$ cat config.mk
export PLATFORM = asap7
export DESIGN_NAME = ro_freq_compare_flat
export DESIGN_NICKNAME = d
export VERILOG_FILES = /design/src/rtl/ro_puf_pkg.sv /design/src/rtl/ro_freq_compare_if.sv /design/src/rtl/ro_edge_counter.sv /design/src/rtl/ro_freq_compare.sv /design/src/flat_wrapper.sv
export SDC_FILE = /design/constraint.sdc
export NUM_CORES = 1
export LEC_CHECK = 0
export BUFFER_PORTS_ARGS = -buffer_cell BUFx2_ASAP7_75t_R
export CORE_ASPECT_RATIO = 1.5
export CORE_MARGIN = 2
export CORE_UTILIZATION = 35
export CORNER = TC
export CTS_CLUSTER_DIAMETER = 8
export DETAILED_ROUTE_END_ITERATION = 8
export GPL_ROUTABILITY_DRIVEN = 0
export GPL_TIMING_DRIVEN = 0
export MAX_ROUTING_LAYER = M5
export PLACE_DENSITY = 0.58
export REMOVE_ABC_BUFFERS = 1
export SETUP_SLACK_MARGIN = 5.0
export SYNTH_ARGS = -nofsm -noshare
export SYNTH_HDL_FRONTEND = slang
export SYNTH_SLANG_ARGS = --single-unit
export TNS_END_PERCENT = 100
$ cat constraint.sdc
# times in ps, capacitances in fF
create_clock -name clk -period 890 [get_ports clk]
set_clock_uncertainty 10 [all_clocks]
set_input_delay 267 -clock clk [delete_from_list [all_inputs] [get_ports clk]]
set_output_delay 267 -clock clk [all_outputs]
set_load 2 [all_outputs]
$ cat src/rtl/ro_puf_pkg.sv
`default_nettype none
// ============================================================================
// Module : ro_puf_pkg
// Brief  : Shared FSM state encoding and bank-size defaults for the RO PUF.
// Rev    : 1.0  initial release
// ============================================================================
package ro_puf_pkg;

   localparam int NUM_RO_DEF = 16;
   localparam int SEL_W_DEF  = 4;

   typedef enum logic [2:0] {
      ST_IDLE    = 3'd0,
      ST_CLEAR   = 3'd1,
      ST_SETTLE  = 3'd2,
      ST_MEASURE = 3'd3,
      ST_COMPARE = 3'd4,
      ST_DONE    = 3'd5
   } state_t;

endpackage
`default_nettype wire

$ cat src/rtl/ro_freq_compare_if.sv
`default_nettype none
// ============================================================================
// Module : ro_freq_compare_if
// Brief  : Request, RO-bank and result signals of the frequency comparator.
// Rev    : 1.0  initial release
// ============================================================================
interface ro_freq_compare_if #(
   parameter int NUM_RO = 16,
   parameter int SEL_W  = 4,
   parameter int CNT_W  = 16
);
   logic              start;
   logic [SEL_W-1:0]  challenge_a;
   logic [SEL_W-1:0]  challenge_b;
   logic [NUM_RO-1:0] ro_out;
   logic [NUM_RO-1:0] ro_enable;
   logic              ro_rst;
   logic              busy;
   logic              done;
   logic              response;
   logic              tie;
   logic [CNT_W-1:0]  count_a;
   logic [CNT_W-1:0]  count_b;

   modport master (
      output start, challenge_a, challenge_b, ro_out,
      input  ro_enable, ro_rst, busy, done, response, tie, count_a, count_b
   );

   modport slave (
      input  start, challenge_a, challenge_b, ro_out,
      output ro_enable, ro_rst, busy, done, response, tie, count_a, count_b
   );
endinterface
`default_nettype wire

$ cat src/rtl/ro_edge_counter.sv
`default_nettype none
// ============================================================================
// Module : ro_edge_counter
// Brief  : Synchronizer chain, rising-edge detect and saturating edge counter.
// Rev    : 1.0  initial release
// ============================================================================
module ro_edge_counter #(
   parameter int CNT_W       = 16,
   parameter int SYNC_STAGES = 2
) (
   input  wire logic             clk,
   input  wire logic             rst,
   input  wire logic             i_clear,
   input  wire logic             i_count_en,
   input  wire logic             i_ro,
   output logic      [CNT_W-1:0] o_count
);

   logic [SYNC_STAGES-1:0] r_sync;
   logic                   r_prev;
   logic [CNT_W-1:0]       r_count;
   logic                   w_sync_out;
   logic                   w_rise;

   assign w_sync_out = r_sync[SYNC_STAGES-1];
   assign w_rise     = w_sync_out & ~r_prev;

   always_ff @(posedge clk) begin
      if (rst || i_clear) begin
         r_sync <= '0;
         r_prev <= 1'b0;
      end else begin
         r_sync <= (r_sync << 1) | SYNC_STAGES'(i_ro);
         r_prev <= w_sync_out;
      end
   end

   // Saturate at all-ones so a fast RO can never wrap below a slower one.
   always_ff @(posedge clk) begin
      if (rst || i_clear) begin
         r_count <= '0;
      end else if (i_count_en && w_rise && (r_count != '1)) begin
         r_count <= r_count + 1'b1;
      end
   end

   assign o_count = r_count;

endmodule
`default_nettype wire

$ cat src/rtl/ro_freq_compare.sv
`default_nettype none
// ============================================================================
// Module : ro_freq_compare
// Brief  : Enables a challenge-selected RO pair, counts edges over a window, compares.
// Rev    : 1.0  initial release
// ============================================================================
module ro_freq_compare
   import ro_puf_pkg::*;
#(
   parameter int NUM_RO        = NUM_RO_DEF,
   parameter int SEL_W         = SEL_W_DEF,
   parameter int CNT_W         = 16,
   parameter int WIN_CYCLES    = 1024,
   parameter int SETTLE_CYCLES = 4,
   parameter int SYNC_STAGES   = 2
) (
   input wire logic         clk,
   input wire logic         rst,
   ro_freq_compare_if.slave bus
);

   localparam int c_tmr_max = (WIN_CYCLES > SETTLE_CYCLES) ? WIN_CYCLES : SETTLE_CYCLES;
   localparam int c_tmr_w   = $clog2(c_tmr_max + 1);

   state_t             r_state;
   state_t             w_state_nxt;
   logic [c_tmr_w-1:0] r_tmr;
   logic               w_tmr_load;
   logic [c_tmr_w-1:0] w_tmr_val;
   logic [SEL_W-1:0]   r_chal_a;
   logic [SEL_W-1:0]   r_chal_b;
   logic [NUM_RO-1:0]  w_pair_mask;
   logic               w_ro_a;
   logic               w_ro_b;
   logic [CNT_W-1:0]   w_cnt_a;
   logic [CNT_W-1:0]   w_cnt_b;
   logic [CNT_W-1:0]   r_count_a;
   logic [CNT_W-1:0]   r_count_b;
   logic               r_response;
   logic               r_tie;

   always_ff @(posedge clk) begin
      if (rst) begin
         r_state <= ST_IDLE;
      end else begin
         r_state <= w_state_nxt;
      end
   end

   always_comb begin
      w_state_nxt = r_state;
      w_tmr_load  = 1'b0;
      w_tmr_val   = '0;
      case (r_state)
         ST_IDLE:    if (bus.start) w_state_nxt = ST_CLEAR;
         ST_CLEAR: begin
            w_state_nxt = ST_SETTLE;
            w_tmr_load  = 1'b1;
            w_tmr_val   = c_tmr_w'(SETTLE_CYCLES - 1);
         end
         ST_SETTLE: begin
            if (r_tmr == '0) begin
               w_state_nxt = ST_MEASURE;
               w_tmr_load  = 1'b1;
               w_tmr_val   = c_tmr_w'(WIN_CYCLES - 1);
            end
         end
         ST_MEASURE: if (r_tmr == '0) w_state_nxt = ST_COMPARE;
         ST_COMPARE: w_state_nxt = ST_DONE;
         ST_DONE:    w_state_nxt = ST_IDLE;
         default:    w_state_nxt = ST_IDLE;
      endcase
   end

   // One down-counter serves both the settle and the measurement windows.
   always_ff @(posedge clk) begin
      if (rst) begin
         r_tmr <= '0;
      end else if (w_tmr_load) begin
         r_tmr <= w_tmr_val;
      end else if (r_tmr != '0) begin
         r_tmr <= r_tmr - 1'b1;
      end
   end

   always_ff @(posedge clk) begin
      if (rst) begin
         r_chal_a <= '0;
         r_chal_b <= '0;
      end else if ((r_state == ST_IDLE) && bus.start) begin
         r_chal_a <= bus.challenge_a;
         r_chal_b <= bus.challenge_b;
      end
   end

   // Indices with no matching RO leave both the enable and the tap at 0.
   always_comb begin
      w_pair_mask = '0;
      w_ro_a      = 1'b0;
      w_ro_b      = 1'b0;
      for (int i = 0; i < NUM_RO; i++) begin
         if (r_chal_a == SEL_W'(i)) begin
            w_pair_mask[i] = 1'b1;
            w_ro_a         = bus.ro_out[i];
         end
         if (r_chal_b == SEL_W'(i)) begin
            w_pair_mask[i] = 1'b1;
            w_ro_b         = bus.ro_out[i];
         end
      end
   end

   ro_edge_counter #(.CNT_W(CNT_W), .SYNC_STAGES(SYNC_STAGES)) u_cnt_a (
      .clk        (clk),
      .rst        (rst),
      .i_clear    (r_state == ST_CLEAR),
      .i_count_en (r_state == ST_MEASURE),
      .i_ro       (w_ro_a),
      .o_count    (w_cnt_a)
   );

   ro_edge_counter #(.CNT_W(CNT_W), .SYNC_STAGES(SYNC_STAGES)) u_cnt_b (
      .clk        (clk),
      .rst        (rst),
      .i_clear    (r_state == ST_CLEAR),
      .i_count_en (r_state == ST_MEASURE),
      .i_ro       (w_ro_b),
      .o_count    (w_cnt_b)
   );

   always_ff @(posedge clk) begin
      if (rst) begin
         r_count_a  <= '0;
         r_count_b  <= '0;
         r_response <= 1'b0;
         r_tie      <= 1'b0;
      end else if (r_state == ST_COMPARE) begin
         r_count_a  <= w_cnt_a;
         r_count_b  <= w_cnt_b;
         r_response <= (w_cnt_a > w_cnt_b);
         r_tie      <= (w_cnt_a == w_cnt_b);
      end
   end

   assign bus.ro_enable = ((r_state == ST_SETTLE) || (r_state == ST_MEASURE)) ? w_pair_mask : '0;
   assign bus.ro_rst    = (r_state == ST_CLEAR);
   assign bus.busy      = (r_state != ST_IDLE);
   assign bus.done      = (r_state == ST_DONE);
   assign bus.response  = r_response;
   assign bus.tie       = r_tie;
   assign bus.count_a   = r_count_a;
   assign bus.count_b   = r_count_b;

endmodule
`default_nettype wire

$ cat src/flat_wrapper.sv
// flat-port wrapper written by rule: the top's interface ports become plain ports
module ro_freq_compare_flat import ro_puf_pkg::*;
#(
   parameter int NUM_RO        = NUM_RO_DEF,
   parameter int SEL_W         = SEL_W_DEF,
   parameter int CNT_W         = 16,
   parameter int WIN_CYCLES    = 1024,
   parameter int SETTLE_CYCLES = 4,
   parameter int SYNC_STAGES   = 2
)
  (clk, rst, bus_start, bus_challenge_a, bus_challenge_b, bus_ro_out, bus_ro_enable, bus_ro_rst, bus_busy, bus_done, bus_response, bus_tie, bus_count_a, bus_count_b);
  ro_freq_compare_if #(.NUM_RO(NUM_RO), .SEL_W(SEL_W), .CNT_W(CNT_W)) bus_i ();
  input wire logic clk;
  input wire logic rst;
  input wire logic [$bits(bus_i.start)-1:0] bus_start;
  input wire logic [$bits(bus_i.challenge_a)-1:0] bus_challenge_a;
  input wire logic [$bits(bus_i.challenge_b)-1:0] bus_challenge_b;
  input wire logic [$bits(bus_i.ro_out)-1:0] bus_ro_out;
  output wire logic [$bits(bus_i.ro_enable)-1:0] bus_ro_enable;
  output wire logic [$bits(bus_i.ro_rst)-1:0] bus_ro_rst;
  output wire logic [$bits(bus_i.busy)-1:0] bus_busy;
  output wire logic [$bits(bus_i.done)-1:0] bus_done;
  output wire logic [$bits(bus_i.response)-1:0] bus_response;
  output wire logic [$bits(bus_i.tie)-1:0] bus_tie;
  output wire logic [$bits(bus_i.count_a)-1:0] bus_count_a;
  output wire logic [$bits(bus_i.count_b)-1:0] bus_count_b;
  assign bus_i.start = bus_start;
  assign bus_i.challenge_a = bus_challenge_a;
  assign bus_i.challenge_b = bus_challenge_b;
  assign bus_i.ro_out = bus_ro_out;
  assign bus_ro_enable = bus_i.ro_enable;
  assign bus_ro_rst = bus_i.ro_rst;
  assign bus_busy = bus_i.busy;
  assign bus_done = bus_i.done;
  assign bus_response = bus_i.response;
  assign bus_tie = bus_i.tie;
  assign bus_count_a = bus_i.count_a;
  assign bus_count_b = bus_i.count_b;
  ro_freq_compare #(.NUM_RO(NUM_RO), .SEL_W(SEL_W), .CNT_W(CNT_W), .WIN_CYCLES(WIN_CYCLES), .SETTLE_CYCLES(SETTLE_CYCLES), .SYNC_STAGES(SYNC_STAGES)) u_core (.clk(clk), .rst(rst), .bus(bus_i));
endmodule
# Word level (Yosys, flattened, before mapping)
# Cells that the tools add are included.
# totals
ff_bits	94
latchBits	0
mem_bits_rw	0
mem_bits_ro	0
in_bits	27
output_inout_bits	53
n_memories	0
# classes
addsub	3
mul	0
div_mod_pow	0
order_cmp	1
n_eq_ne	41
n_shift	0
mux	75
bitwise	6
n_reduce_logical	15
# op_table
op	count
two-way mux 1 bit	65
equality test 4 bit, second input constant	16
adder 16 x 1 -> 16 bit, second input constant	2
equality test 4 x 3 -> 1 bit, second input constant	8
inequality test 16 bit, second input constant	2
two-way mux 11 bit	2
one-hot mux 11 bit (2 select lines)	1
equality test 16 bit	1
equality test 4 x 2 -> 1 bit, second input constant	4
greater-than comparator 16 bit	1
two-way mux 16 bit	1
one-hot mux 3 bit (5 select lines)	1
logical NOT 11 bit	1
nonzero test 11 bit	1
subtractor 11 x 1 -> 11 bit, second input constant	1
two-way mux 10 bit	1
two-way mux 3 bit	3
equality test 4 x 1 -> 1 bit, second input constant	2
logical NOT 4 bit	2
equality test 3 x 2 -> 1 bit, second input constant	2
equality test 3 bit, second input constant	2
logical AND 1 bit	5
inequality test 2 x 1 -> 1 bit, second input constant	2
bitwise OR 2 x 1 -> 2 bit	2
10 further kinds	13

# Logic depth before layout (Yosys ltp)
# depth
ltp_word	18
depth_mapped	8

# Hierarchy
# Synthesis repeated with hierarchy kept, for this count alone.
# unflattened
cells_unflattened	670
area_unflattened_um2	81.881
# by_module_without_submodules
module	n_inst	cells_per_inst	area_each_um2	seq_area_each_um2
ro_freq_compare	1	426	51.059	16.330
ro_edge_counter	2	122	15.411	5.540

# Least setup slack after synthesis
# Ideal clock, no wire load.
# synth_path
kind	reg2out
start	register u_core.r_state[2]
end	output port bus_ro_enable[10]
t_arrival_ps	191.8
t_required_ps	613.0
slack_ps	421.2
stages_incl_launch_ff	5
path_buffers	2
path_cell_list	DFFHQNx1 -> BUFx2 -> AND2x2 -> BUFx2 -> AND2x2
# synth_via
elab_chain_len	3
elab_cells_between_ends	4
cone_classes	eq/ne (2); mux (1); reduce/logical (1)
# synth_lines
element	line_no	rtl
start, declared	ro_freq_compare.sv:25	state_t r_state;
start signal, assigned	ro_freq_compare.sv:46	r_state <= w_state_nxt;
equality test 3 x 2 -> 1 bit	ro_freq_compare.sv:145	assign bus.ro_enable = ((r_state == ST_SETTLE) || (r_state == ST_MEASURE)) ? w_pair_mask : '0;
logical OR 1 bit (*)	ro_freq_compare.sv:145	
two-way mux 16 bit (*)	ro_freq_compare.sv:145	
end, declared	flat_wrapper.sv:19	output wire logic [$bits(bus_i.ro_enable)-1:0] bus_ro_enable;
# Mark *: on every way between the ends. The rest lies on a longest branch, timed or not.

# Worst setup path after layout
# layout_path
start	register u_core.r_state[2]
end	output port bus_busy
# layout_via
elab_chain_len	1
# layout_lines
element	line_no	rtl
nonzero test 3 bit	ro_freq_compare.sv:147	assign bus.busy = (r_state != ST_IDLE);
end, declared	flat_wrapper.sv:21	output wire logic [$bits(bus_i.busy)-1:0] bus_busy;
# No other way between the ends.

==> key figures <==
STA
  • Tmin final: 639 ps
  • Max Slew Vio Count: 0
  • Fin Setup TNS: 0 ps
  • Max-Slew Margin vs Limit: 15.7%
  • Max frequency: 1570 MHz
  • Slew @ Worst Pin: 270 ps
  • RSZ-0062 raised after global routing: false
  • Fin crit share: 71.8%
  • Setup violators final: 0
  • Final hold violations: 0

Route
  • M2 WL: 566 µm
  • # DRC: 0
  • DR vias: 5330
  • Iteration-0 DRC Markers: 199
  • DRT Pass-1 Iters: 4
  • Wire length on M3: 858 µm
  • Drt total wl: 1650 µm
  • Vias/cell: 6.78
  • DR WL/cell: 2.09 µm
  • Top layer in use: M5
  • Routed M4 length: 179 µm
  • DRT antenna net count: 0

Synthesis
  • Ys async rst share: 0%
  • FF+latch count, synth: 94
  • Distinct cells, synth: 38
  • Post-synthesis sequential area ratio: 37.0%
  • Adder-Cell Fraction of Synth Area: 0.354%
  • Syn Inst Count: 599
  • Main combinational cell family by area after synthesis: simple AND/OR/NAND/NOR gates
  • Area fraction in and, or, nand and nor cells after synthesis: 26.2%
  • Post-Syn Area: 74.0 µm²
  • Ys Warns: 1
  • Xor and xnor fraction of the mapped netlist area: 5.44%
  • Synthesized area per cell: 0.124 µm²
  • Commonest register cell after synthesis: DFFHQNx1
  • Post-synthesis compound-gate area fraction: 22.2%

CTS
  • CTS tree: built
  • CTS clk-pin slew, worst paths: 31 ps
  • # Post-CTS Setup Buffers: 0
  • Clock root buffer master: BUFx4
  • Num CTS Buffers: 9
  • Clock Latency Late Sink: 68 ps
  • Hold buffers post-CTS: 0
  • H-tree Lvls: 3
  • Clk sinks: 94
  • PostCTS Resize Cnt: 0
  • CTS max path bufs: 2

Floorplanning
  • Core area: 207 µm²
  • Initial Utilization: 35.8%
  • Die Y: 21.8 µm
  • Die span in x: 15.9 µm
  • Number of cell rows: 65
  • Die area: 346 µm²
  • Io pins: 80

Global route
  • Overflow after GRT: 0
  • Vias in the first global route: 5148
  • GR Util All Layers: 7.40%
  • First-pass GRT wire length: 2540 µm
  • Largest net degree at the start of global routing: 45

Power and ir drop
  • Worst vdd ir: 0.00126 V
  • Leak: 81.9 nW
  • Pwr dens: 4270 mW/mm²

Critical path
  • Worst Path Required: 613 ps
  • Crit-path cells: AND3x1 -> INVx1 -> BUFx2
  • CP startpoint kind: flip-flop
  • Largest stage delay on the critical path: 163 ps
  • Slowest-stage cell, CP: DFFHQNx1
  • Critical Path Fanout Max: 34
  • Crit path DAT: 362 ps
  • Critical path type: flip-flop to output port
  • Nature of the critical path endpoint: output port

Final layout
  • Multi-input logic area: 40.1 µm²
  • FILL cells: 1050
  • Post-layout instance area: 83.6 µm²
  • Commonest non-fill, non-tap cell in the layout: DFFHQNx1
  • Commonest non-fill, non-tap cells in the layout: 94 x DFFHQNx1, 80 x BUFx2, 79 x INVx1
  • Share of layout cells above drive strength 1: 38.7%
  • Layout Nets: 678
  • Diode count: 0
  • Area Overhead vs Synth: 12.9%
  • Register area: 27.4 µm²

Place
  • Detailed Place HPWL: 1260 µm
  • # port buffers: 79
  • Post-DP Area: 80.6 µm²

Hold path
  • Worst hold path class: flip-flop to flip-flop

Job
  • Max Cap Viol: 0

Outcome
  • Status: finished, final reports clean
-- metrics by stage --
stage	utilization (%)	setup WS (ps)	hold WS (ps)	instances	power (mW)
2_1_floorplan	-	382	38.7	559	0.244
3_3_place_gp	39.0	324	38.9	768	0.260
3_5_place_dp	39.0	321	39.1	768	0.262
4_1_cts	40.3	243	38.6	784	0.359
5_1_grt	40.5	230	41.1	786	0.368
6_report	40.5	251	38.6	786	0.357
-- Yosys cell counts (2+ instances only) --
library cell / instances / share of area, %
OAI21x1: 12 / 1.9
AO21x1: 26 / 3.1
INVx1: 79 / 4.7
BUFx2: 37 / 3.6
XOR2x2: 9 / 1.9
OR2x2: 11 / 1.3
AO32x1: 23 / 3.6
AND3x1: 32 / 3.8
AOI21x1: 7 / 1.1
OR5x1: 4 / 0.63
AND4x1: 4 / 0.55
NAND2x1: 32 / 3.8
AND5x1: 4 / 0.63
NOR2x1: 18 / 2.1
XNOR2x2: 15 / 3.2
AOI211x1: 2 / 0.47
DFFHQNx1: 94 / 37
BUFx3: 2 / 0.24
AO22x1: 8 / 1.4
OA211x2: 47 / 7.4
AND2x2: 53 / 6.3
MAJx2: 2 / 0.35
OR4x1: 11 / 1.5
AO222x2: 2 / 0.47
OR3x1: 41 / 4.8
OA21x2: 12 / 1.7
-- per-layer routing --
| metal | up-vias | global-route usage [%] |
|---|---|---|
| M1 | 2175 | - |
| M2 | 2841 | 10.4 |
| M3 | 275 | 12.5 |
| M4 | 39 | 2.82 |
| M5 | 0 | 1.74 |
| M6 | 0 | - |
| M7 | - | - |
-- logic make-up (layout without fill, tap and decap cells) --
logic type / Yosys count / in the layout
XOR/XNOR: 25 / 25
AND/OR/NAND/NOR: 214 / 214
adder cells (fa/ha/maj): 2 / 2
flip-flops: 94 / 94
AO/OA/AOI/OAI: 144 / 144
buffers and inverters: 120 / 177
-- area by class of cell --
type / count / share of cell area (%)
tap: 130 / 4.53
clock buffer: 15 / 3.03
multi-input combinational: 385 / 48.0
timing repair buffer: 81 / 7.38
inverter: 80 / 4.20
sequential: 94 / 32.8
clock inverter: 1 / 0.122
-- registers in the layout (all words and copies together) (netlist names) --
name	cells
u_core.bus.tie	1
u_core.u_cnt_a.r_sync	2
u_core.bus.response	1
u_core.u_cnt_a.r_prev	1
u_core.r_chal_a	4
u_core.bus.count_b	16
u_core.u_cnt_a.o_count	16
u_core.r_tmr	11
u_core.bus.count_a	16
u_core.r_chal_b	4
u_core.r_state	3
u_core.u_cnt_b.o_count	16
u_core.u_cnt_b.r_prev	1
u_core.u_cnt_b.r_sync	2
-- critical path, delay by kind of cell (launching register included) --
| family | cells | cell delay [ps] |
|---|---|---|
| buf+inv | 2 | 42 |
| flops | 1 | 163 |
| simple gates | 1 | 86 |
-- worst paths after layout --
| path | from | endpoint | slack, ps | cells past startpoint |
|---|---|---|---|---|
| setup / recovery | u_core.r_state[2]$_SDFFE_PP0P_ | bus_busy | 251 | 3 |
| hold reg to reg | u_core.u_cnt_a.r_sync[0]$_SDFF_PP0_ | u_core.u_cnt_a.r_sync[1]$_SDFF_PP0_ | 39 | 1 |
| hold / removal | u_core.u_cnt_a.r_sync[0]$_SDFF_PP0_ | u_core.u_cnt_a.r_sync[1]$_SDFF_PP0_ | 39 | 1 |
| setup reg to reg | u_core.r_state[2]$_SDFFE_PP0P_ | u_core.u_cnt_a.o_count[3]$_SDFFE_PP0P_ | 438 | 3 |
-- report_power, final --
part           total (mW)  switching, mW  internal [mW]
registers           0.157         0.0137          0.143
clock network       0.101         0.0432         0.0575
logic              0.0993         0.0493         0.0499
(Power assumes the default switching activity.)
